## config.mk

```make
export PLATFORM = asap7
export DESIGN_NAME = rc_pulse_stimulus_flat
export DESIGN_NICKNAME = d
export VERILOG_FILES = /design/src/rtl/rc_pulse_stimulus_pkg.sv /design/src/rtl/rc_pulse_stimulus_if.sv /design/src/rtl/rc_pulse_stimulus_phase_counter.sv /design/src/rtl/rc_pulse_stimulus.sv /design/src/flat_wrapper.sv
export SDC_FILE = /design/constraint.sdc
export NUM_CORES = 1
export LEC_CHECK = 0
export ABC_CLOCK_PERIOD_IN_PS = 640
export BUFFER_PORTS_ARGS = -buffer_cell BUFx4_ASAP7_75t_R
export CORE_ASPECT_RATIO = 1.5
export CORE_UTILIZATION = 40
export CORNER = TC
export CTS_BUF_LIST = BUFx4_ASAP7_75t_R
export DETAILED_ROUTE_END_ITERATION = 10
export PLACE_DENSITY = 0.67
export SLEW_MARGIN = 40
export SYNTH_ARGS = -nofsm -noshare
export SYNTH_HDL_FRONTEND = slang
export SYNTH_SLANG_ARGS = --single-unit
export TNS_END_PERCENT = 20
```

## constraint.sdc

```tcl
# times in ps, capacitances in fF
create_clock -name clk -period 640 [get_ports clk]
set_input_delay 64 -clock clk [delete_from_list [all_inputs] [get_ports clk]]
set_output_delay 64 -clock clk [all_outputs]
set_load 1 [all_outputs]
```

## src/rtl/rc_pulse_stimulus_pkg.sv

```systemverilog
// Shared types and defaults for the RC pulse stimulus generator.
package rc_stim_pkg;
  localparam int WIDTH    = 25;
  localparam int EXPONENT = -16;
  localparam int CNT_W    = 16;
  localparam int PER_W    = 8;

  typedef enum logic [1:0] {IDLE, HIGH, LOW, DONE} state_t;

  // A zero-length phase would never terminate cleanly, so it is run as one cycle.
  function automatic logic [CNT_W-1:0] eff_len(input logic [CNT_W-1:0] x);
    return (x == '0) ? CNT_W'(1) : x;
  endfunction
endpackage

```

## src/rtl/rc_pulse_stimulus_if.sv

```systemverilog
// Control/config and waveform bundle between a sequencer and the stimulus generator.
interface rc_pulse_stimulus_if
  import rc_stim_pkg::*;
#(
  parameter int IW = WIDTH,
  parameter int IC = CNT_W,
  parameter int IP = PER_W
);
  logic                 start;
  logic                 abort;
  logic [IC-1:0]        high_cycles;
  logic [IC-1:0]        low_cycles;
  logic [IP-1:0]        num_periods;
  logic signed [IW-1:0] v_high_code;
  logic signed [IW-1:0] v_low_code;
  logic signed [IW-1:0] v_in;
  logic                 phase_edge;
  logic                 busy;
  logic                 done;

  modport master (
    output start, abort, high_cycles, low_cycles, num_periods, v_high_code, v_low_code,
    input  v_in, phase_edge, busy, done
  );
  modport slave (
    input  start, abort, high_cycles, low_cycles, num_periods, v_high_code, v_low_code,
    output v_in, phase_edge, busy, done
  );
endinterface

```

## src/rtl/rc_pulse_stimulus_phase_counter.sv

```systemverilog
// Phase-length down-counter shared by the HIGH and LOW phases.
module rc_stim_phase_counter #(
  parameter int CNT_W = 16
) (
  input  logic             clk,
  input  logic             rst,
  input  logic             load,
  input  logic [CNT_W-1:0] len,
  input  logic             tick,
  output logic             terminal
);
  logic [CNT_W-1:0] r_cnt;

  always_ff @(posedge clk) begin
    if (!rst)                      r_cnt <= '0;
    else if (load)                 r_cnt <= len;
    else if (tick && r_cnt != '0)  r_cnt <= r_cnt - CNT_W'(1);
  end

  assign terminal = (r_cnt == '0);
endmodule

```

## src/rtl/rc_pulse_stimulus.sv

```systemverilog
// Pulse-train v_in generator for the RC model harness: HIGH/LOW phases x num_periods.
module rc_pulse_stimulus
  import rc_stim_pkg::*;
#(
  parameter int WIDTH    = rc_stim_pkg::WIDTH,
  parameter int EXPONENT = rc_stim_pkg::EXPONENT,
  parameter int CNT_W    = rc_stim_pkg::CNT_W,
  parameter int PER_W    = rc_stim_pkg::PER_W
) (
  input  logic                clk,
  input  logic                rst,
  rc_pulse_stimulus_if.slave  bus
);
  state_t                  r_state;
  logic [CNT_W-1:0]        r_high, r_low;
  logic [PER_W-1:0]        r_np, r_per;
  logic signed [WIDTH-1:0] r_vhi, r_vlo, r_v_in;
  logic                    r_pe, r_busy, r_done;

  logic                    w_load, w_tick, w_term;
  logic [CNT_W-1:0]        w_len;

  // Counter is reloaded with length-1 on each phase entry; abort just leaves it stale.
  always_comb begin
    w_load = 1'b0;
    w_len  = '0;
    case (r_state)
      IDLE: if (bus.start && bus.num_periods != '0) begin
        w_load = 1'b1;
        w_len  = eff_len(bus.high_cycles) - CNT_W'(1);
      end
      HIGH: if (!bus.abort && w_term) begin
        w_load = 1'b1;
        w_len  = eff_len(r_low) - CNT_W'(1);
      end
      LOW: if (!bus.abort && w_term && r_per < r_np) begin
        w_load = 1'b1;
        w_len  = eff_len(r_high) - CNT_W'(1);
      end
      default: ;
    endcase
  end

  assign w_tick = (r_state == HIGH) || (r_state == LOW);

  rc_stim_phase_counter #(.CNT_W(CNT_W)) u_cnt (
    .clk      (clk),
    .rst      (rst),
    .load     (w_load),
    .len      (w_len),
    .tick     (w_tick),
    .terminal (w_term)
  );

  always_ff @(posedge clk) begin
    if (!rst) begin
      r_state <= IDLE;
      r_high  <= '0;
      r_low   <= '0;
      r_np    <= '0;
      r_per   <= '0;
      r_vhi   <= '0;
      r_vlo   <= '0;
      r_v_in  <= '0;
      r_pe    <= 1'b0;
      r_busy  <= 1'b0;
      r_done  <= 1'b0;
    end else begin
      r_pe   <= 1'b0;
      r_done <= 1'b0;
      case (r_state)
        IDLE: if (bus.start) begin
          r_high <= bus.high_cycles;
          r_low  <= bus.low_cycles;
          r_np   <= bus.num_periods;
          r_vhi  <= bus.v_high_code;
          r_vlo  <= bus.v_low_code;
          if (bus.num_periods == '0) begin
            // Empty run: v_in is left untouched, only the done pulse is produced.
            r_state <= DONE;
            r_done  <= 1'b1;
          end else begin
            r_state <= HIGH;
            r_v_in  <= bus.v_high_code;
            r_pe    <= 1'b1;
            r_busy  <= 1'b1;
            r_per   <= PER_W'(1);
          end
        end
        HIGH: begin
          if (bus.abort) begin
            r_state <= IDLE;
            r_v_in  <= r_vlo;
            r_busy  <= 1'b0;
          end else if (w_term) begin
            r_state <= LOW;
            r_v_in  <= r_vlo;
            r_pe    <= 1'b1;
          end
        end
        LOW: begin
          if (bus.abort) begin
            r_state <= IDLE;
            r_v_in  <= r_vlo;
            r_busy  <= 1'b0;
          end else if (w_term) begin
            if (r_per < r_np) begin
              r_state <= HIGH;
              r_v_in  <= r_vhi;
              r_pe    <= 1'b1;
              r_per   <= r_per + PER_W'(1);
            end else begin
              r_state <= DONE;
              r_busy  <= 1'b0;
              r_done  <= 1'b1;
            end
          end
        end
        default: r_state <= IDLE;
      endcase
    end
  end

  assign bus.v_in       = r_v_in;
  assign bus.phase_edge = r_pe;
  assign bus.busy       = r_busy;
  assign bus.done       = r_done;
endmodule

```

## src/flat_wrapper.sv

```systemverilog
// flat-port wrapper written by rule: the top's interface ports become plain ports
module rc_pulse_stimulus_flat import rc_stim_pkg::*;
#(
  parameter int WIDTH    = rc_stim_pkg::WIDTH,
  parameter int EXPONENT = rc_stim_pkg::EXPONENT,
  parameter int CNT_W    = rc_stim_pkg::CNT_W,
  parameter int PER_W    = rc_stim_pkg::PER_W
)
  (clk, rst, bus_start, bus_abort, bus_high_cycles, bus_low_cycles, bus_num_periods, bus_v_high_code, bus_v_low_code, bus_v_in, bus_phase_edge, bus_busy, bus_done);
  rc_pulse_stimulus_if bus_i ();
  input  logic clk;
  input  logic rst;
  input wire logic [$bits(bus_i.start)-1:0] bus_start;
  input wire logic [$bits(bus_i.abort)-1:0] bus_abort;
  input wire logic [$bits(bus_i.high_cycles)-1:0] bus_high_cycles;
  input wire logic [$bits(bus_i.low_cycles)-1:0] bus_low_cycles;
  input wire logic [$bits(bus_i.num_periods)-1:0] bus_num_periods;
  input wire logic [$bits(bus_i.v_high_code)-1:0] bus_v_high_code;
  input wire logic [$bits(bus_i.v_low_code)-1:0] bus_v_low_code;
  output wire logic [$bits(bus_i.v_in)-1:0] bus_v_in;
  output wire logic [$bits(bus_i.phase_edge)-1:0] bus_phase_edge;
  output wire logic [$bits(bus_i.busy)-1:0] bus_busy;
  output wire logic [$bits(bus_i.done)-1:0] bus_done;
  assign bus_i.start = bus_start;
  assign bus_i.abort = bus_abort;
  assign bus_i.high_cycles = bus_high_cycles;
  assign bus_i.low_cycles = bus_low_cycles;
  assign bus_i.num_periods = bus_num_periods;
  assign bus_i.v_high_code = bus_v_high_code;
  assign bus_i.v_low_code = bus_v_low_code;
  assign bus_v_in = bus_i.v_in;
  assign bus_phase_edge = bus_i.phase_edge;
  assign bus_busy = bus_i.busy;
  assign bus_done = bus_i.done;
  rc_pulse_stimulus #(.WIDTH(WIDTH), .EXPONENT(EXPONENT), .CNT_W(CNT_W), .PER_W(PER_W)) u_core (.clk(clk), .rst(rst), .bus(bus_i));
endmodule
```

## asap7_excerpts/config.mk

```make
# Some lines of asap7/config.mk
# The design's config.mk overrides what is set with ?=.
export DONT_USE_CELLS          = *x1p*_ASAP7* *xp*_ASAP7*
export DONT_USE_CELLS          += SDF* ICG*
export IO_PLACER_H             ?= M4
export IO_PLACER_V             ?= M5
export MIN_ROUTING_LAYER       ?= M2
export MIN_CLK_ROUTING_LAYER   ?= M4
export MAX_ROUTING_LAYER       ?= M7
```

## asap7_excerpts/tech.lef

```lef
# Some lines of asap7/lef/asap7_tech_1x_201209.lef
LAYER M1
  TYPE ROUTING ;
  DIRECTION VERTICAL ;
  PITCH 0.036 ;
  WIDTH 0.018 ;
END M1
LAYER M2
  TYPE ROUTING ;
  DIRECTION HORIZONTAL ;
  WIDTH 0.018 ;
  PITCH 0.045 0.036 ;
END M2
LAYER M3
  TYPE ROUTING ;
  DIRECTION VERTICAL ;
  PITCH 0.036 ;
  WIDTH 0.018 ;
END M3
LAYER M4
  TYPE ROUTING ;
  DIRECTION HORIZONTAL ;
  PITCH 0.048 ;
  WIDTH 0.024 ;
END M4
LAYER M5
  TYPE ROUTING ;
  DIRECTION VERTICAL ;
  PITCH 0.048 ;
  WIDTH 0.024 ;
END M5
LAYER M6
  TYPE ROUTING ;
  DIRECTION HORIZONTAL ;
  PITCH 0.064 ;
  WIDTH 0.032 ;
END M6
LAYER M7
  TYPE ROUTING ;
  DIRECTION VERTICAL ;
  PITCH 0.064 ;
  WIDTH 0.032 ;
  TYPE ROUTING ;
  DIRECTION VERTICAL ;
END M7
# Some lines of asap7/lef/asap7sc7p5t_28_R_1x_220121a.lef
SITE asap7sc7p5t
  CLASS CORE ;
  SIZE 0.054 BY 0.270 ;
END asap7sc7p5t
```

## asap7_excerpts/setRC.tcl

```tcl
# Some lines of asap7/setRC.tcl
# Resistance in kohm and capacitance in fF, per um of wire. Final timing uses extracted values instead.
set_layer_rc -layer M2 -resistance 4.62311E-02 -capacitance 1.84542E-01
set_layer_rc -layer M3 -resistance 3.63251E-02 -capacitance 1.53955E-01
set_layer_rc -layer M4 -resistance 2.03083E-02 -capacitance 1.89434E-01
set_layer_rc -layer M5 -resistance 1.93005E-02 -capacitance 1.71593E-01
set_layer_rc -layer M6 -resistance 1.18619E-02 -capacitance 1.76146E-01
set_layer_rc -layer M7 -resistance 1.25311E-02 -capacitance 1.47030E-01
set_wire_rc -signal -resistance 3.23151E-02 -capacitance 1.73323E-01
set_wire_rc -clock -resistance 5.13971E-02 -capacitance 1.44549E-01
```

## asap7_excerpts/cells.lib

```liberty
/* Parts of the Liberty data used for synthesis and timing (excerpt, values as in the source).
   Cells: for some kinds of gate, the type with the most instances after synthesis of run 1. Some
   cells of the worst setup path after layout of run 1 are included. Delay tables are given for some
   arcs of that path, cut to the rows and columns near its slews and loads. Where several tables fit
   an arc's edges, the slowest sets its delay; tables that set no delay on this path are left out.
   The other tables are samples, cut to their first index points. All files have the units and
   conditions of the first. Other cells, attributes and tables are omitted. */
/* asap7/lib/NLDM/asap7sc7p5t_INVBUF_RVT_TT_nldm_220122.lib.gz */
library (asap7sc7p5t_INVBUF_RVT_TT_nldm_211120) {
  delay_model : table_lookup;
  capacitive_load_unit (1,ff);
  leakage_power_unit : "1pW";
  time_unit : "1ps";
  voltage_unit : "1V";
  input_threshold_pct_fall : 50;
  input_threshold_pct_rise : 50;
  nom_temperature : 25;
  nom_voltage : 0.7;
  output_threshold_pct_fall : 50;
  output_threshold_pct_rise : 50;
  slew_lower_threshold_pct_fall : 10;
  slew_lower_threshold_pct_rise : 10;
  slew_upper_threshold_pct_fall : 90;
  slew_upper_threshold_pct_rise : 90;
  operating_conditions (PVT_0P7V_25C) {
    process : 1;
    temperature : 25;
    voltage : 0.7;
  }
  lu_table_template (delay_template_7x7_x1) {
    variable_1 : input_net_transition;
    variable_2 : total_output_net_capacitance;
  }
  cell (BUFx3_ASAP7_75t_R) {
    area : 0.08748;
    pin (Y) {
      direction : output;
      function : "A";
      max_capacitance : 92.16;
      timing () {
        related_pin : "A";
        timing_sense : positive_unate;
        timing_type : combinational;
        cell_fall (delay_template_7x7_x1) {
          index_1 ("10, 20, 40");
          index_2 ("11.52, 23.04, 46.08, 92.16");
          values ( \
            "30.9962, 43.6936, 68.7655, 118.733", \
            "34.4761, 47.1618, 72.2073, 122.171", \
            "41.1153, 53.6814, 78.6843, 128.637" \
          );
        }
      }
    }
    pin (A) {
      direction : input;
      capacitance : 0.62959;
    }
  }
  cell (INVx1_ASAP7_75t_R) {
    area : 0.04374;
    leakage_power () {
      value : 51.1588;
    }
    pin (Y) {
      direction : output;
      function : "!A";
      max_capacitance : 46.08;
    }
    pin (A) {
      direction : input;
      capacitance : 0.619928;
    }
  }
}
/* asap7/lib/NLDM/asap7sc7p5t_OA_RVT_TT_nldm_211120.lib.gz */
library (asap7sc7p5t_OA_RVT_TT_nldm_211120) {
  lu_table_template (delay_template_7x7_x1) {
    variable_1 : input_net_transition;
    variable_2 : total_output_net_capacitance;
  }
  cell (OA211x2_ASAP7_75t_R) {
    area : 0.11664;
    leakage_power () {
      value : 158.446;
    }
    pin (Y) {
      direction : output;
      function : "(A1 * B * C) + (A2 * B * C)";
      max_capacitance : 92.16;
      timing () {
        related_pin : "B";
        timing_sense : positive_unate;
        timing_type : combinational;
        when : "(A1 * !A2 * C)";
        cell_rise (delay_template_7x7_x1) {
          index_1 ("20, 40");
          index_2 ("1.44, 2.88");
          values ( \
            "30.5514, 34.6914", \
            "35.2752, 39.3389" \
          );
        }
      }
    }
    pin (A1) {
      direction : input;
      capacitance : 0.488092;
    }
    pin (A2) {
      direction : input;
      capacitance : 0.516908;
    }
    pin (B) {
      direction : input;
      capacitance : 0.393812;
    }
    pin (C) {
      direction : input;
      capacitance : 0.404454;
    }
  }
}
/* asap7/lib/NLDM/asap7sc7p5t_SEQ_RVT_TT_nldm_220123.lib */
library (asap7sc7p5t_SEQ_RVT_TT_nldm_220123) {
  lu_table_template (delay_template_7x7) {
    variable_1 : input_net_transition;
    variable_2 : total_output_net_capacitance;
  }
  power_lut_template (passive_power_template_7x1) {
    variable_1 : input_transition_time;
  }
  cell (DFFHQNx1_ASAP7_75t_R) {
    area : 0.2916;
    leakage_power () {
      value : 229.737;
    }
    pin (QN) {
      direction : output;
      function : "IQN";
      max_capacitance : 46.08;
    }
    pin (CLK) {
      direction : input;
      capacitance : 0.474736;
      internal_power () {
        when : "(!D * !QN)";
        fall_power (passive_power_template_7x1) {
          index_1 ("5, 10, 20");
          values ( \
            "0.573837, 0.570405, 0.564506" \
          );
        }
      }
    }
    pin (D) {
      direction : input;
      capacitance : 0.558822;
    }
    ff (IQN,IQNN) {
      clocked_on : "CLK";
      next_state : "!D";
    }
  }
  cell (DFFHQNx2_ASAP7_75t_R) {
    area : 0.30618;
    pin (QN) {
      direction : output;
      function : "IQN";
      max_capacitance : 92.16;
      timing () {
        related_pin : "CLK";
        timing_sense : non_unate;
        timing_type : rising_edge;
        cell_fall (delay_template_7x7) {
          index_1 ("20, 40");
          index_2 ("1.44, 2.88, 5.76");
          values ( \
            "62.0202, 68.0518, 77.445", \
            "67.6857, 73.7106, 83.1076" \
          );
        }
      }
    }
    pin (CLK) {
      direction : input;
      capacitance : 0.474859;
    }
    pin (D) {
      direction : input;
      capacitance : 0.559029;
    }
    ff (IQN,IQNN) {
      clocked_on : "CLK";
      next_state : "!D";
    }
  }
}
/* asap7/lib/NLDM/asap7sc7p5t_SIMPLE_RVT_TT_nldm_211120.lib.gz */
library (asap7sc7p5t_SIMPLE_RVT_TT_nldm_211120) {
  lu_table_template (delay_template_7x7_x1) {
    variable_1 : input_net_transition;
    variable_2 : total_output_net_capacitance;
  }
  cell (AND2x2_ASAP7_75t_R) {
    area : 0.08748;
    pin (Y) {
      direction : output;
      function : "(A * B)";
      max_capacitance : 92.16;
      timing () {
        related_pin : "B";
        timing_sense : positive_unate;
        timing_type : combinational;
        cell_fall (delay_template_7x7_x1) {
          index_1 ("80, 160");
          index_2 ("2.88, 5.76, 11.52");
          values ( \
            "43.3393, 48.9381, 58.8166", \
            "56.5145, 62.5248, 72.6568" \
          );
        }
      }
    }
    pin (A) {
      direction : input;
      capacitance : 0.483326;
    }
    pin (B) {
      direction : input;
      capacitance : 0.526322;
    }
  }
  cell (NAND2x1_ASAP7_75t_R) {
    area : 0.08748;
    leakage_power () {
      value : 91.2355;
    }
    pin (Y) {
      direction : output;
      function : "(!A) + (!B)";
      max_capacitance : 46.08;
      timing () {
        related_pin : "B";
        timing_sense : negative_unate;
        timing_type : combinational;
        cell_rise (delay_template_7x7_x1) {
          index_1 ("80, 160, 320");
          index_2 ("0.72, 1.44");
          values ( \
            "24.1527, 30.6965", \
            "33.4962, 42.2914", \
            "47.5216, 58.9688" \
          );
        }
      }
    }
    pin (A) {
      direction : input;
      capacitance : 0.990183;
    }
    pin (B) {
      direction : input;
      capacitance : 0.990331;
    }
  }
  cell (OR2x2_ASAP7_75t_R) {
    area : 0.08748;
    pin (Y) {
      direction : output;
      function : "(A) + (B)";
      max_capacitance : 92.16;
      timing () {
        related_pin : "A";
        timing_sense : positive_unate;
        timing_type : combinational;
        cell_fall (delay_template_7x7_x1) {
          index_1 ("40, 80, 160");
          index_2 ("2.88, 5.76, 11.52");
          values ( \
            "35.3714, 41.1203, 51.1075", \
            "42.3863, 48.3044, 58.5858", \
            "51.9842, 58.2556, 68.774" \
          );
        }
      }
    }
    pin (A) {
      direction : input;
      capacitance : 0.506717;
    }
    pin (B) {
      direction : input;
      capacitance : 0.520764;
    }
  }
}
```

# ---- Cells and area after synthesis of run 1, for the excerpt's cell types
# cell count total_area_um2
set synth_cell_usage {}
lappend synth_cell_usage {NAND2x1 183 16.009}
lappend synth_cell_usage {OA211x2 154 17.963}
lappend synth_cell_usage {DFFHQNx1 144 41.990}
lappend synth_cell_usage {INVx1 98 4.287}
lappend synth_cell_usage {AND2x2 22 1.925}
lappend synth_cell_usage {OR2x2 17 1.487}
lappend synth_cell_usage {BUFx3 7 0.612}
lappend synth_cell_usage {{other types (34)} 394 41.436}
lappend synth_cell_usage {{all cells} 1019 125.709}

# ---- Slew, load and delay along the final worst setup path of run 1
# Extracted parasitics: loads include the wires, and delays are computed at the effective capacitance, not at the whole load.
dict set report layout_launch {
  path_kind {flip-flop to flip-flop}
  launch_clock_arrival_ps 77.5
}
# cell pins edge_in_out input_wire_delay_ps input_slew_ps load_cap_fF arc_delay_ps
set layout_path_arcs {}
lappend layout_path_arcs {DFFHQNx2 CLK->QN rise->fall 0.0 25.3 2.44 67.6}
lappend layout_path_arcs {BUFx3 A->Y fall->fall 0.1 28.2 35.61 56.3}
lappend layout_path_arcs {AND2x2 B->Y fall->fall 2.1 96.1 10.06 58.4}
lappend layout_path_arcs {OR2x2 A->Y fall->fall 0.6 42.8 7.88 45.0}
lappend layout_path_arcs {NAND2x1 A->Y fall->rise 0.8 34.2 4.83 37.6}
lappend layout_path_arcs {OA21x2 A2->Y rise->rise 0.2 52.9 1.30 32.3}
lappend layout_path_arcs {OAI21x1 B->Y rise->fall 0.1 14.3 0.66 10.7}
lappend layout_path_arcs {BUFx3 A->Y fall->fall 0.0 17.3 44.55 59.6}
lappend layout_path_arcs {NAND2x1 B->Y fall->rise 15.8 127.2 0.62 28.5}
lappend layout_path_arcs {OA211x2 B->Y rise->rise 0.1 30.5 0.65 30.8}
dict set report layout_capture {
  arrival_time_ps 524.1
  required_ps 703.6
  slack_ps 179.5
}

==> summary.txt, run 1 <==
Run status
  • Status: finished clean

Synth
  • Synthesized area per cell: 0.123 um2
  • Netlist Area Pre-Place: 126 um2
  • Synth cell types: 41
  • Post-Syn Nets: 1,113
  • Main combinational cell family by area after synthesis: compound AO/OA/AOI/OAI gates
  • Top post-synthesis cells by area: DFFHQNx1 (33%), OA211x2 (14%), NAND2x1 (13%)
  • Post-Synthesis Cells: 1,019
  • Adder-cell area share of the yosys netlist: 0%
  • Area leader, netlist: DFFHQNx1
  • Post-synthesis simple-gate area fraction: 24.3%
  • Ys Warns: 1
  • Prevailing post-synth register cell: DFFHQNx1
  • Async SR Flop Fraction: 0%
  • Area share of the largest cell type after synthesis: 33.4%
  • Seq/Total Area, Yosys: 33.4%
  • Synth Register Bits: 144
  • Compound-Gate Fraction of Synth Area: 30.2%
  • Xor and xnor fraction of the mapped netlist area: 4.37%

CTS
  • Clk Tree Root Cell: BUFx4
  • Post-CTS sizing: 0
  • Worst-case clock buffer depth: 2
  • Post-CTS setup buffers: 0
  • Clock latency on the worst-skew pair: 79 ps
  • # H-tree levels: 4
  • Clock tree sinks: 144
  • CTS Buf Count: 17
  • CTS Hold Buffers Added: 0
  • CTS tree: done
  • Clock-pin slew on the worst setup and hold paths: 25 ps

Detailed routing
  • Iter 0 DRT Violations: 210
  • Residual antenna-violating net count after detailed routing: 0
  • DRC: 0
  • Router iterations before antenna repair: 5
  • M4 wire length: 232 um
  • Drt total wl: 2.83 mm
  • Routed wire per std cell: 2.23 um
  • Vias per cell: 7.37
  • M3 WL: 1.45 mm
  • WL M2: 1.05 mm
  • Total number of vias: 9,354

Worst hold path
  • End of the worst hold path: u_core.r_low[10]
  • Hold Path Class: primary input to flip-flop
  • WHS Path Cells: 2
  • Hold path startpoint: bus_low_cycles[10]

STA
  • Worst Slack Setup Final: 180 ps
  • Peak Freq: 2170 MHz
  • Final Cycle Share: 71.9%
  • Final min period: 460 ps
  • Worst-margin pin slew: 182 ps
  • Final setup violation count: 0
  • Slew Limit Headroom: 43.1%
  • Unrepaired setup endpoints after global routing: no
  • Final hold slack: 21.2 ps
  • Fin. Hold Viols: 0
  • Final Slew Violations: 0
  • Clock Skew: 6.63 ps
  • Setup TNS: 0 ps

Global routing
  • Vias in the first global route: 8,678
  • Total GRT Usage: 8.87%
  • Total global routing overflow: 0
  • First-pass GRT wire length: 4.43 mm
  • Largest net degree at the start of global routing: 75

Floorplanning
  • Initial Util: 40.4%
  • Row Count: 80
  • Core Area: 311 um2
  • Die Wd: 16.5 um
  • Die height: 23.7 um
  • IO Count: 122
  • Die area: 391 um2

Flow run
  • Max Cap Viol: 0

Placement
  • Place WS: 182 ps
  • # port buffers: 121
  • HPWL after detailed placement: 2.03 mm
  • Dpl cell area: 138 um2
  • GP Congestion: 0.591

Cells and area
  • Final instance area: 141 um2
  • Commonest non-fill, non-tap cell in the layout: NAND2x1
  • Area Overhead vs Synth: 12.1%
  • # diodes: 0
  • Commonest non-fill, non-tap cells in the layout: NAND2x1 (183), OA211x2 (154), DFFHQNx1 (143), BUFx4 (139), INVx1 (98)
  • # nets final: 1,190
  • Share of post-route cells with drive strength above 1: 39.4%
  • Finished Core Util: 45.3%

Setup path
  • Internal reg-to-reg setup slack: 180 ps
  • Peak fanout along the critical path: 50
  • CP Capture Type: flip-flop
  • Crit path DAT: 524 ps
  • CP Launch Point: u_core.r_state[0]
  • R2r endpoint: u_core.bus.v_in[4]
  • WP data required: 704 ps
  • Reg2reg path depth: 9
  • R2r startpoint: u_core.r_state[0]
  • Crit path kind: flip-flop to flip-flop
  • CP Launch Type: flip-flop

Power and ir drop
  • PwrDens: 5290 nW/um2
  • Static Leak: 116 nW
  • Peak supply drop: 1.40 mV
power by group:
group          total [mW]  switching [mW]  internal [mW]  leakage [nW]
combinational       0.255           0.117          0.139          79.9
clock               0.156          0.0995         0.0569          3.07
sequential          0.334          0.0296          0.305          32.6
total               0.746           0.246          0.500           116
layer usage:
metal / share of wire (%) / global-route usage (%)
M2: 37 / 19.2
M3: 51 / 18.6
M4: 8.2 / 2.24
M5: 3.3 / 2.98
M6: 0 / 0
M7: 0 / 0
how the worst max path moves through the flow:
stage                        endpoint  slack [ps]  cells after the start
6_report           u_core.bus.v_in[4]         180                      9
5_1_grt            u_core.bus.v_in[3]         160                      9
4_1_cts           u_core.bus.v_in[20]         180                      9
3_5_place_dp      u_core.bus.v_in[20]         182                      9
3_3_place_gp      u_core.bus.v_in[20]         186                      9
2_1_floorplan  u_core.u_cnt.r_cnt[14]         270                      9
cell type report:
cell class / instances / area (um2)
sequential: 144 / 42.0
multi-input combinational: 705 / 74.0
timing repair buffer: 129 / 13.2
tap: 160 / 4.67
clock buffer: 18 / 1.84
clock inverter: 14 / 0.933
fill: 1595 / 170
inverter: 99 / 4.36
kinds of logic after synthesis:
kind of cell / Yosys count
buf+inv: 170
flops: 144
simple gates: 336
xor+xnor: 34
compound gates: 335
stage by stage:
step / instances / power, mW
after floorplan: 1019 / 0.550
after global placement: 1237 / 0.598
after detailed placement: 1237 / 0.599
after CTS: 1269 / 0.749
after global routing: 1269 / 0.771
final: 1269 / 0.746
worst max-delay path, stage by stage (launching register included):
cell	delay (ps)
DFFHQNx2	68
BUFx3	56
AND2x2	58
OR2x2	45
NAND2x1	38
OA21x2	32
OAI21x1	11
BUFx3	60
NAND2x1	29
OA211x2	31
registers in the layout, summed over array words and instances (netlist names):
register	count
u_core.bus.busy	1
u_core.bus.done	1
u_core.bus.phase_edge	1
u_core.bus.v_in	25
u_core.r_high	16
u_core.r_low	16
u_core.r_np	8
u_core.r_per	8
u_core.r_state	2
u_core.r_vhi	25
u_core.r_vlo	25
u_core.u_cnt.r_cnt	16
cells in the mapped netlist, types with 2 or more instances:
library cell / count
AOI211x1: 4
AND2x4: 2
XOR2x2: 6
AO22x1: 10
BUFx2: 63
AND5x1: 4
AOI21x1: 12
OR5x1: 2
AO32x1: 5
AO21x1: 67
BUFx3: 7
OA222x2: 2
OA21x2: 40
OR4x1: 6
OA211x2: 154
XNOR2x1: 3
NAND2x1: 183
INVx1: 98
AO221x1: 10
AND2x2: 22
OR3x1: 33
OAI21x1: 18
NOR2x1: 16
XNOR2x2: 25
AND3x1: 24
AOI22x1: 9
DFFHQNx1: 144
OR2x2: 17
AND4x1: 21
Note: power is estimated with default switching activity, not from simulation.
==> inputs of run 2 (changes only) <==
--- a/config.mk
+++ b/config.mk
@@ -5,14 +5,14 @@
 export SDC_FILE = /design/constraint.sdc
 export NUM_CORES = 1
 export LEC_CHECK = 0
-export ABC_CLOCK_PERIOD_IN_PS = 640
+export ABC_CLOCK_PERIOD_IN_PS = 390
 export BUFFER_PORTS_ARGS = -buffer_cell BUFx4_ASAP7_75t_R
 export CORE_ASPECT_RATIO = 1.5
 export CORE_UTILIZATION = 40
 export CORNER = TC
 export CTS_BUF_LIST = BUFx4_ASAP7_75t_R
 export DETAILED_ROUTE_END_ITERATION = 10
-export PLACE_DENSITY = 0.67
+export PLACE_DENSITY = 0.69
 export SLEW_MARGIN = 40
 export SYNTH_ARGS = -nofsm -noshare
 export SYNTH_HDL_FRONTEND = slang
==> constraint.sdc (replaced) <==
# times in ps, capacitances in fF
create_clock -name clk -period 390 [get_ports clk]
set_input_delay 39 -clock clk [delete_from_list [all_inputs] [get_ports clk]]
set_output_delay 39 -clock clk [all_outputs]
set_load 1 [all_outputs]
==> run 2 against run 1 <==
Global-route usage increased by 0.42 points. Sequential share of layout area decreased by 1.7 points. Sequential power increased by 63%. Clock skew decreased by 0.52 ps. Register-to-register slack got worse by 170 ps. Power increased by 70%. Clock power increased by 72%. First-iteration DRC count decreased by 26%. Fmax increased by 21%. Count of clock-buffer cells in the layout decreased by 1. Highest routed layer unchanged.
==> summary.txt, run 2 (synthesis results as in run 1) <==
Cells and area
  • # diodes: 0 (unchanged)
  • # nets final: 1,294 (+8.7%)
  • Area Overhead vs Synth: 19.0%
  • Commonest non-fill, non-tap cell in the layout: NAND2x1
  • Commonest non-fill, non-tap cells in the layout: NAND2x1 (183), OA211x2 (154), DFFHQNx1 (143), BUFx4 (138), INVx1 (98)
  • Share of post-route cells with drive strength above 1: 44.6% (+5.2 points)
  • Number of fill cells in the layout: 1,522 (-4.6%)
  • Finished Core Util: 48.0% (+2.7 points)
  • Post-route insts no fill: 1,373 (+8.2%)

Floorplanning
  • Die height: 23.7 um (unchanged)
  • Row Count: 80 (unchanged)
  • Core Area: 311 um2 (unchanged)
  • IO Count: 122 (unchanged)
  • Die Wd: 16.5 um (unchanged)
  • Die area: 391 um2 (unchanged)
  • Initial Util: 40.4% (unchanged)

Setup path
  • Crit path cell chain: AND5x2, AND4x2, NAND2x1, NOR2x1, OR2x2, NOR2x1, OA211x2, OA21x2
  • Crit path max-delay cell type: DFFHQNx1
  • Worst path max stage delay: 72 ps (+4 ps)
  • CP Capture Type: flip-flop
  • Crit path kind: flip-flop to flip-flop
  • Crit path DAT: 453 ps (-71 ps)
  • WP data required: 464 ps (-239 ps)
  • CP dominant cell by count: NOR2x1
  • CP Launch Type: flip-flop
  • Peak fanout along the critical path: 13 (-74%)

STA
  • Setup TNS: 0 ps (unchanged)
  • Unrepaired setup endpoints after global routing: no
  • Fin. Hold Viols: 0 (unchanged)
  • Clock Skew: 6.10 ps (-0.521 ps)
  • Final Slew Violations: 0 (unchanged)
  • Slew Limit Headroom: 52.9% (+9.8 points)
  • Peak Freq: 2640 MHz (+21%)
  • Final setup violation count: 0 (unchanged)
  • Final min period: 379 ps (-81.4 ps)
  • Worst-margin pin slew: 151 ps (-31.4 ps)
  • Final Cycle Share: 97.2% (+25 points)

CTS
  • # H-tree levels: 4 (unchanged)
  • Post-CTS sizing: 0 (unchanged)
  • CTS tree: done
  • Clock-pin slew on the worst setup and hold paths: 28 ps (+2 ps)
  • Clk Tree Root Cell: BUFx4
  • Clock tree sinks: 144 (unchanged)
  • CTS Hold Buffers Added: 64 (+64)
  • Worst-case clock buffer depth: 2 (unchanged)
  • Clock latency on the worst-skew pair: 80 ps (about the same)
  • Post-CTS setup buffers: 0 (unchanged)
  • CTS Buf Count: 17 (unchanged)

Global routing
  • Vias in the first global route: 9,119 (+5.1%)
  • Largest net degree at the start of global routing: 81 (+8.0%)
  • First-pass GRT wire length: 4.62 mm (+4.3%)
  • Total GRT Usage: 9.29% (+0.42 points)
  • Total global routing overflow: 0 (unchanged)

Power and ir drop
  • Sw Ratio: 33.4% (+0.48 points)
  • Peak supply drop: 2.63 mV (+87%)
  • Power Internal: 844 uW (+69%)
  • Clock share of power: 21.2% (+0.2 points)
  • Part of the power in registers: 42.8% (-2.0 points)
  • Static Leak: 126 nW (+9.4%)
  • P_sw: 423 uW (+72%)
  • Combinational fraction of design power: 36.0% (+1.8 points)
  • Power, Total: 1.27 mW (+70%)
  • PwrDens: 8470 nW/um2 (+60%)

Placement
  • Placed cells: 1,277 (+3.2%)
  • GP Congestion: 0.603 (+2.1%)
  • HPWL after detailed placement: 2.14 mm (+5.7%)
  • # port buffers: 121 (unchanged)

Detailed routing
  • Routed wire per std cell: 2.15 um (-3.3%)
  • Router iterations before antenna repair: 4 (-1)
  • Residual antenna-violating net count after detailed routing: 0 (unchanged)
  • Drt total wl: 2.96 mm (+4.6%)
  • Iter 0 DRT Violations: 155 (-26%)
  • Total number of vias: 9,928 (+6.1%)
  • Vias per cell: 7.23 (-1.9%)
  • DRC: 0 (unchanged)

Flow run
  • Max Cap Viol: 0 (unchanged)

Run status
  • Status: finished clean

Worst hold path
  • Hold Path Class: primary input to flip-flop
-- run 2: cell count changes in the layout (fill, tap and decap cells not counted) --
cell    previous run  this run
INVx5              0         2
BUFx3              6        44
BUFx2              0        64
BUFx4            139       138
INVx2             10         5
BUFx10             0         2
INVx4              1         5
-- run 2: area by class of cell --
cell class / count / area, um2 / share of cell area (%)
timing repair buffer: 233 / 21.6 / 14.4
multi-input combinational: 705 / 74.0 / 49.5
clock buffer: 17 / 1.74 / 1.16
tap: 160 / 4.67 / 3.12
inverter: 99 / 4.36 / 2.92
clock inverter: 15 / 1.20 / 0.800
sequential: 144 / 42.0 / 28.1
-- run 2: power groups by stage --
stage,sequential (mW),combinational [mW],clock [mW]
2_1_floorplan,0.559,0.344,0
3_3_place_gp,0.560,0.441,0
3_5_place_dp,0.560,0.443,0
4_1_cts,0.543,0.456,0.273
5_1_grt,0.546,0.476,0.288
6_report,0.543,0.456,0.268
-- run 2: worst paths after layout --
check                                           start                     end  slack (ps)  depth (start not counted)
worst min register to register        u_core.r_per[7]         u_core.r_per[7]          63                          1
worst max-delay path            u_core.u_cnt.r_cnt[2]  u_core.u_cnt.r_cnt[11]          11                          8
worst max register to register  u_core.u_cnt.r_cnt[2]  u_core.u_cnt.r_cnt[11]          11                          8
worst min-delay path                bus_v_low_code[3]         u_core.r_vlo[3]          12                          3
-- run 2: metal layers --
layer	GRT usage (%)	wire (um)	vias to the layer above
M7	0.0431	0	-
M5	3.43	131	0
M3	19.7	1530	540
M2	19.4	1050	5347
M6	0	0	0
M1	-	-	3946
M4	2.54	246	95
-- run 2: through the flow --
stage | cell area, um2 | setup slack, ps | hold WS [ps]
after floorplan | 126 | 19.9 | 58.3
after global placement | 142 | 21.7 | 60.3
after detailed placement | 142 | 15.1 | 63.1
after CTS | 150 | 13.4 | 7.37
after global routing | 150 | 0.925 | 3.61
final | 150 | 10.9 | 12.0
-- run 2: worst max-delay path: cells and delay by family (launching register included) --
| family | cells | cell delay, ps |
|---|---|---|
| AOI/OAI and AO/OA | 2 | 81 |
| and+or+nand+nor | 6 | 220 |
| DFF | 1 | 72 |
==> inputs of run 3 (changes only) <==
--- a/config.mk
+++ b/config.mk
@@ -16,5 +16,7 @@
 export SLEW_MARGIN = 40
 export SYNTH_ARGS = -nofsm -noshare
 export SYNTH_HDL_FRONTEND = slang
+export SYNTH_HIERARCHICAL = 1
+export SYNTH_MINIMUM_KEEP_SIZE = 0
 export SYNTH_SLANG_ARGS = --single-unit
 export TNS_END_PERCENT = 20
==> run 3 against run 2 <==
Worst setup slack got worse by 2.8 ps. Flip-flop and latch count is the same. Clock skew grew 0.50 ps. Via count grew 3.1%. Non-clock buffer count rose by 48. Cell count rose by 4.4%. Area after synthesis is 2.0% higher. Power is 3.5% higher. Largest cell class unchanged. Final area rose by 3.6%.
==> summary.txt, run 3 <==
Run status
  • Status: finished clean

Power and ir drop
  • PwrDens: 8460 nW/um2 (about the same)
  • Static Leak: 138 nW (+8.8%)
  • Peak supply drop: 2.37 mV (-10%)

Cells and area
  • # nets final: 1,356 (+4.8%)
  • # diodes: 0 (unchanged)
  • Commonest non-fill, non-tap cell in the layout: OA211x2
  • Finished Core Util: 49.2% (+1.2 points)
  • Commonest non-fill, non-tap cells in the layout: OA211x2 (171), BUFx4 (142), DFFHQNx1 (142), NAND2x1 (127), INVx1 (115)
  • Share of post-route cells with drive strength above 1: 50.1% (+5.5 points)
  • Area Overhead vs Synth: 20.9%

Placement
  • HPWL after detailed placement: 2.10 mm (-1.8%)
  • GP Congestion: 0.565 (-6.4%)
  • Place WS: 3.62 ps (-11.5 ps)
  • # port buffers: 121 (unchanged)

Floorplanning
  • Die area: 398 um2 (+1.8%)
  • Die height: 23.9 um (+0.90%)
  • IO Count: 122 (unchanged)
  • Row Count: 80 (unchanged)
  • Die Wd: 16.6 um (+0.86%)
  • Core Area: 315 um2 (+1.1%)
  • Initial Util: 40.7% (+0.34 points)

Setup path
  • Crit path max-delay cell type: DFFHQNx1
  • Worst path max stage delay: 57 ps (-15 ps)
  • Crit path DAT: 454 ps (about the same)
  • WP data required: 462 ps (-3 ps)
  • Peak fanout along the critical path: 8 (-5)
  • Crit path kind: flip-flop to flip-flop
  • CP Capture Type: flip-flop
  • Crit path cell chain: AND4x1, AND4x2, AND2x4, NOR2x2, OR5x1, AOI21x1, OR3x2, INVx5, BUFx6f, AND3x1, AO32x1, OR3x1
  • CP Launch Type: flip-flop

CTS
  • CTS Buf Count: 17 (unchanged)
  • Clk Tree Root Cell: BUFx4
  • Clock latency on the worst-skew pair: 79 ps (about the same)
  • CTS tree: done
  • # H-tree levels: 4 (unchanged)
  • Clock tree sinks: 144 (unchanged)
  • Worst-case clock buffer depth: 2 (unchanged)
  • Clock-pin slew on the worst setup and hold paths: 26 ps (-2 ps)

STA
  • Peak Freq: 2620 MHz (-0.73%)
  • Final Cycle Share: 97.9% (+0.71 points)
  • Worst Slack Setup Final: 8.13 ps (-2.77 ps)
  • Final min period: 382 ps (+2.77 ps)
  • Worst-margin pin slew: 143 ps (-7.57 ps)
  • Clock Skew: 6.61 ps (+0.501 ps)
  • Final Slew Violations: 0 (unchanged)
  • Unrepaired setup endpoints after global routing: yes
  • Fin. Hold Viols: 0 (unchanged)
  • Slew Limit Headroom: 55.3% (+2.4 points)
  • Final setup violation count: 0 (unchanged)

Synth
  • Area leader, netlist: DFFHQNx1
  • Synth cell types: 42 (+2.4%)
  • Area share of the largest cell type after synthesis: 32.8% (-0.65 points)
  • Most common cell in the netlist: OA211x2
  • Top post-synthesis cells by area: DFFHQNx1 (33%), OA211x2 (16%), NAND2x1 (8.7%)
  • Synthesized area per cell: 0.123 um2 (-0.47%)
  • Prevailing post-synth register cell: DFFHQNx1
  • Ys Warns: 34 (+33)
  • Netlist Area Pre-Place: 128 um2 (+2.0%)
  • Post-Syn Nets: 1,138 (+2.2%)
  • Seq/Total Area, Yosys: 32.8% (-0.65 points)
  • Synth Register Bits: 144 (unchanged)
  • Async SR Flop Fraction: 0% (unchanged)
  • Post-Synthesis Cells: 1,044 (+2.5%)
  • Most frequent cells after synthesis: OA211x2 (171), DFFHQNx1 (144), NAND2x1 (127)

Flow run
  • Max Cap Viol: 0 (unchanged)

Detailed routing
  • Routed wire per std cell: 2.08 um (-3.2%)
  • Vias per cell: 7.15 (-1.2%)
  • DRC: 0 (unchanged)
  • Router iterations before antenna repair: 4 (unchanged)
  • Total number of vias: 10,200 (+3.1%)
  • Iter 0 DRT Violations: 324 (+110%)
  • Residual antenna-violating net count after detailed routing: 0 (unchanged)
  • Drt total wl: 2.99 mm (+1.0%)

Global routing
  • Total global routing overflow: 0 (unchanged)
  • First-pass GRT wire length: 4.69 mm (+1.6%)
  • Total GRT Usage: 9.11% (-0.18 points)
  • Vias in the first global route: 9,620 (+5.5%)
  • Largest net degree at the start of global routing: 73 (-9.9%)

Worst hold path
  • Hold Path Class: primary input to flip-flop
## run 3: cell types whose count changed after synthesis, moves of 9 or more
cell | before | now
AO21x2 | 0 | 21
OA211x2 | 154 | 171
AO21x1 | 67 | 54
OR2x2 | 17 | 35
OAI21x1 | 18 | 9
AND3x1 | 24 | 40
INVx1 | 98 | 116
AND4x1 | 21 | 50
OA21x2 | 40 | 20
BUFx2 | 63 | 73
NAND2x1 | 183 | 127
## run 3: kinds of logic (layout without fill, tap and decap cells)
kind of cell    after synthesis  count (layout)  share of synthesized area (%)
buf+inv                     198             427                           9.04
fa+ha+maj                     1               1                          0.102
compound gates              324             324                           28.8
simple gates                343             343                           25.0
flops                       144             144                           32.8
xor+xnor                     34              34                           4.29
## run 3: repair_timing
action                                 4_1_cts  5_1_grt
setup buffers                                0        2
gates resized for setup                      1        0
pin swaps                                    0        2
setup endpoints to repair                    3        3
endpoints found under the hold margin       86        1
hold buffers                                86        1
## run 3: power breakdown
| part | internal [mW] | switching [mW] |
|---|---|---|
| Clock | 0.102 | 0.155 |
| Sequential | 0.505 | 0.0317 |
| Combinational | 0.280 | 0.237 |
## run 3: metrics by stage
| stage | total power [mW] | TNS [ps] | hold WS (ps) | instances | area (um2) |
|---|---|---|---|---|---|
| 2_1_floorplan | 0.950 | -323 | 51.2 | 1044 | 129 |
| 3_3_place_gp | 1.05 | 0 | 75.0 | 1314 | 146 |
| 3_5_place_dp | 1.05 | 0 | 75.6 | 1314 | 146 |
| 4_1_cts | 1.31 | 0 | 0.0484 | 1430 | 155 |
| 5_1_grt | 1.36 | -5.18 | 5.33 | 1433 | 155 |
| 6_report | 1.31 | 0 | 14.1 | 1433 | 155 |
## run 3: worst paths after layout
check	from	to	slack, ps	cells past startpoint
max	u_core/u_cnt/r_cnt[6]	u_core/u_cnt/r_cnt[13]	8	12
min	bus_low_cycles[13]	u_core/r_low[13]	14	3
max reg2reg	u_core/u_cnt/r_cnt[6]	u_core/u_cnt/r_cnt[13]	8	12
min reg2reg	u_core/u_cnt/r_cnt[15]	u_core/u_cnt/r_cnt[15]	76	2
## run 3: area by class of cell
| type | instances | area (um2) |
|---|---|---|
| fillers | 1654 | 160 |
| multi-input cells | 702 | 74.8 |
| well taps | 160 | 4.67 |
| repair buffers | 281 | 25.7 |
| inverters | 116 | 5.13 |
| clock inverters | 9 | 0.569 |
| clock buffers | 21 | 2.14 |
| flip-flops and latches | 144 | 42.0 |
## run 3: layer usage
metal  share of wire (%)  vias up  routed length [um]  track usage [%]
M1                     -     4161                   -                -
M2                    36     5591                1070             17.9
M3                    55      420                1650             21.1
M4                   6.1       68                 183             2.43
M5                   2.6        0                  78             2.44
M6                     0        0                   0                0
M7                     0        -                   0                0
## run 3: critical path: cells and delay by family (launching register included)
kind / cells / cell delay (ps)
flip-flops: 1 / 57
AND/OR/NAND/NOR: 8 / 237
buffers and inverters: 2 / 30
AO/OA/AOI/OAI: 2 / 50
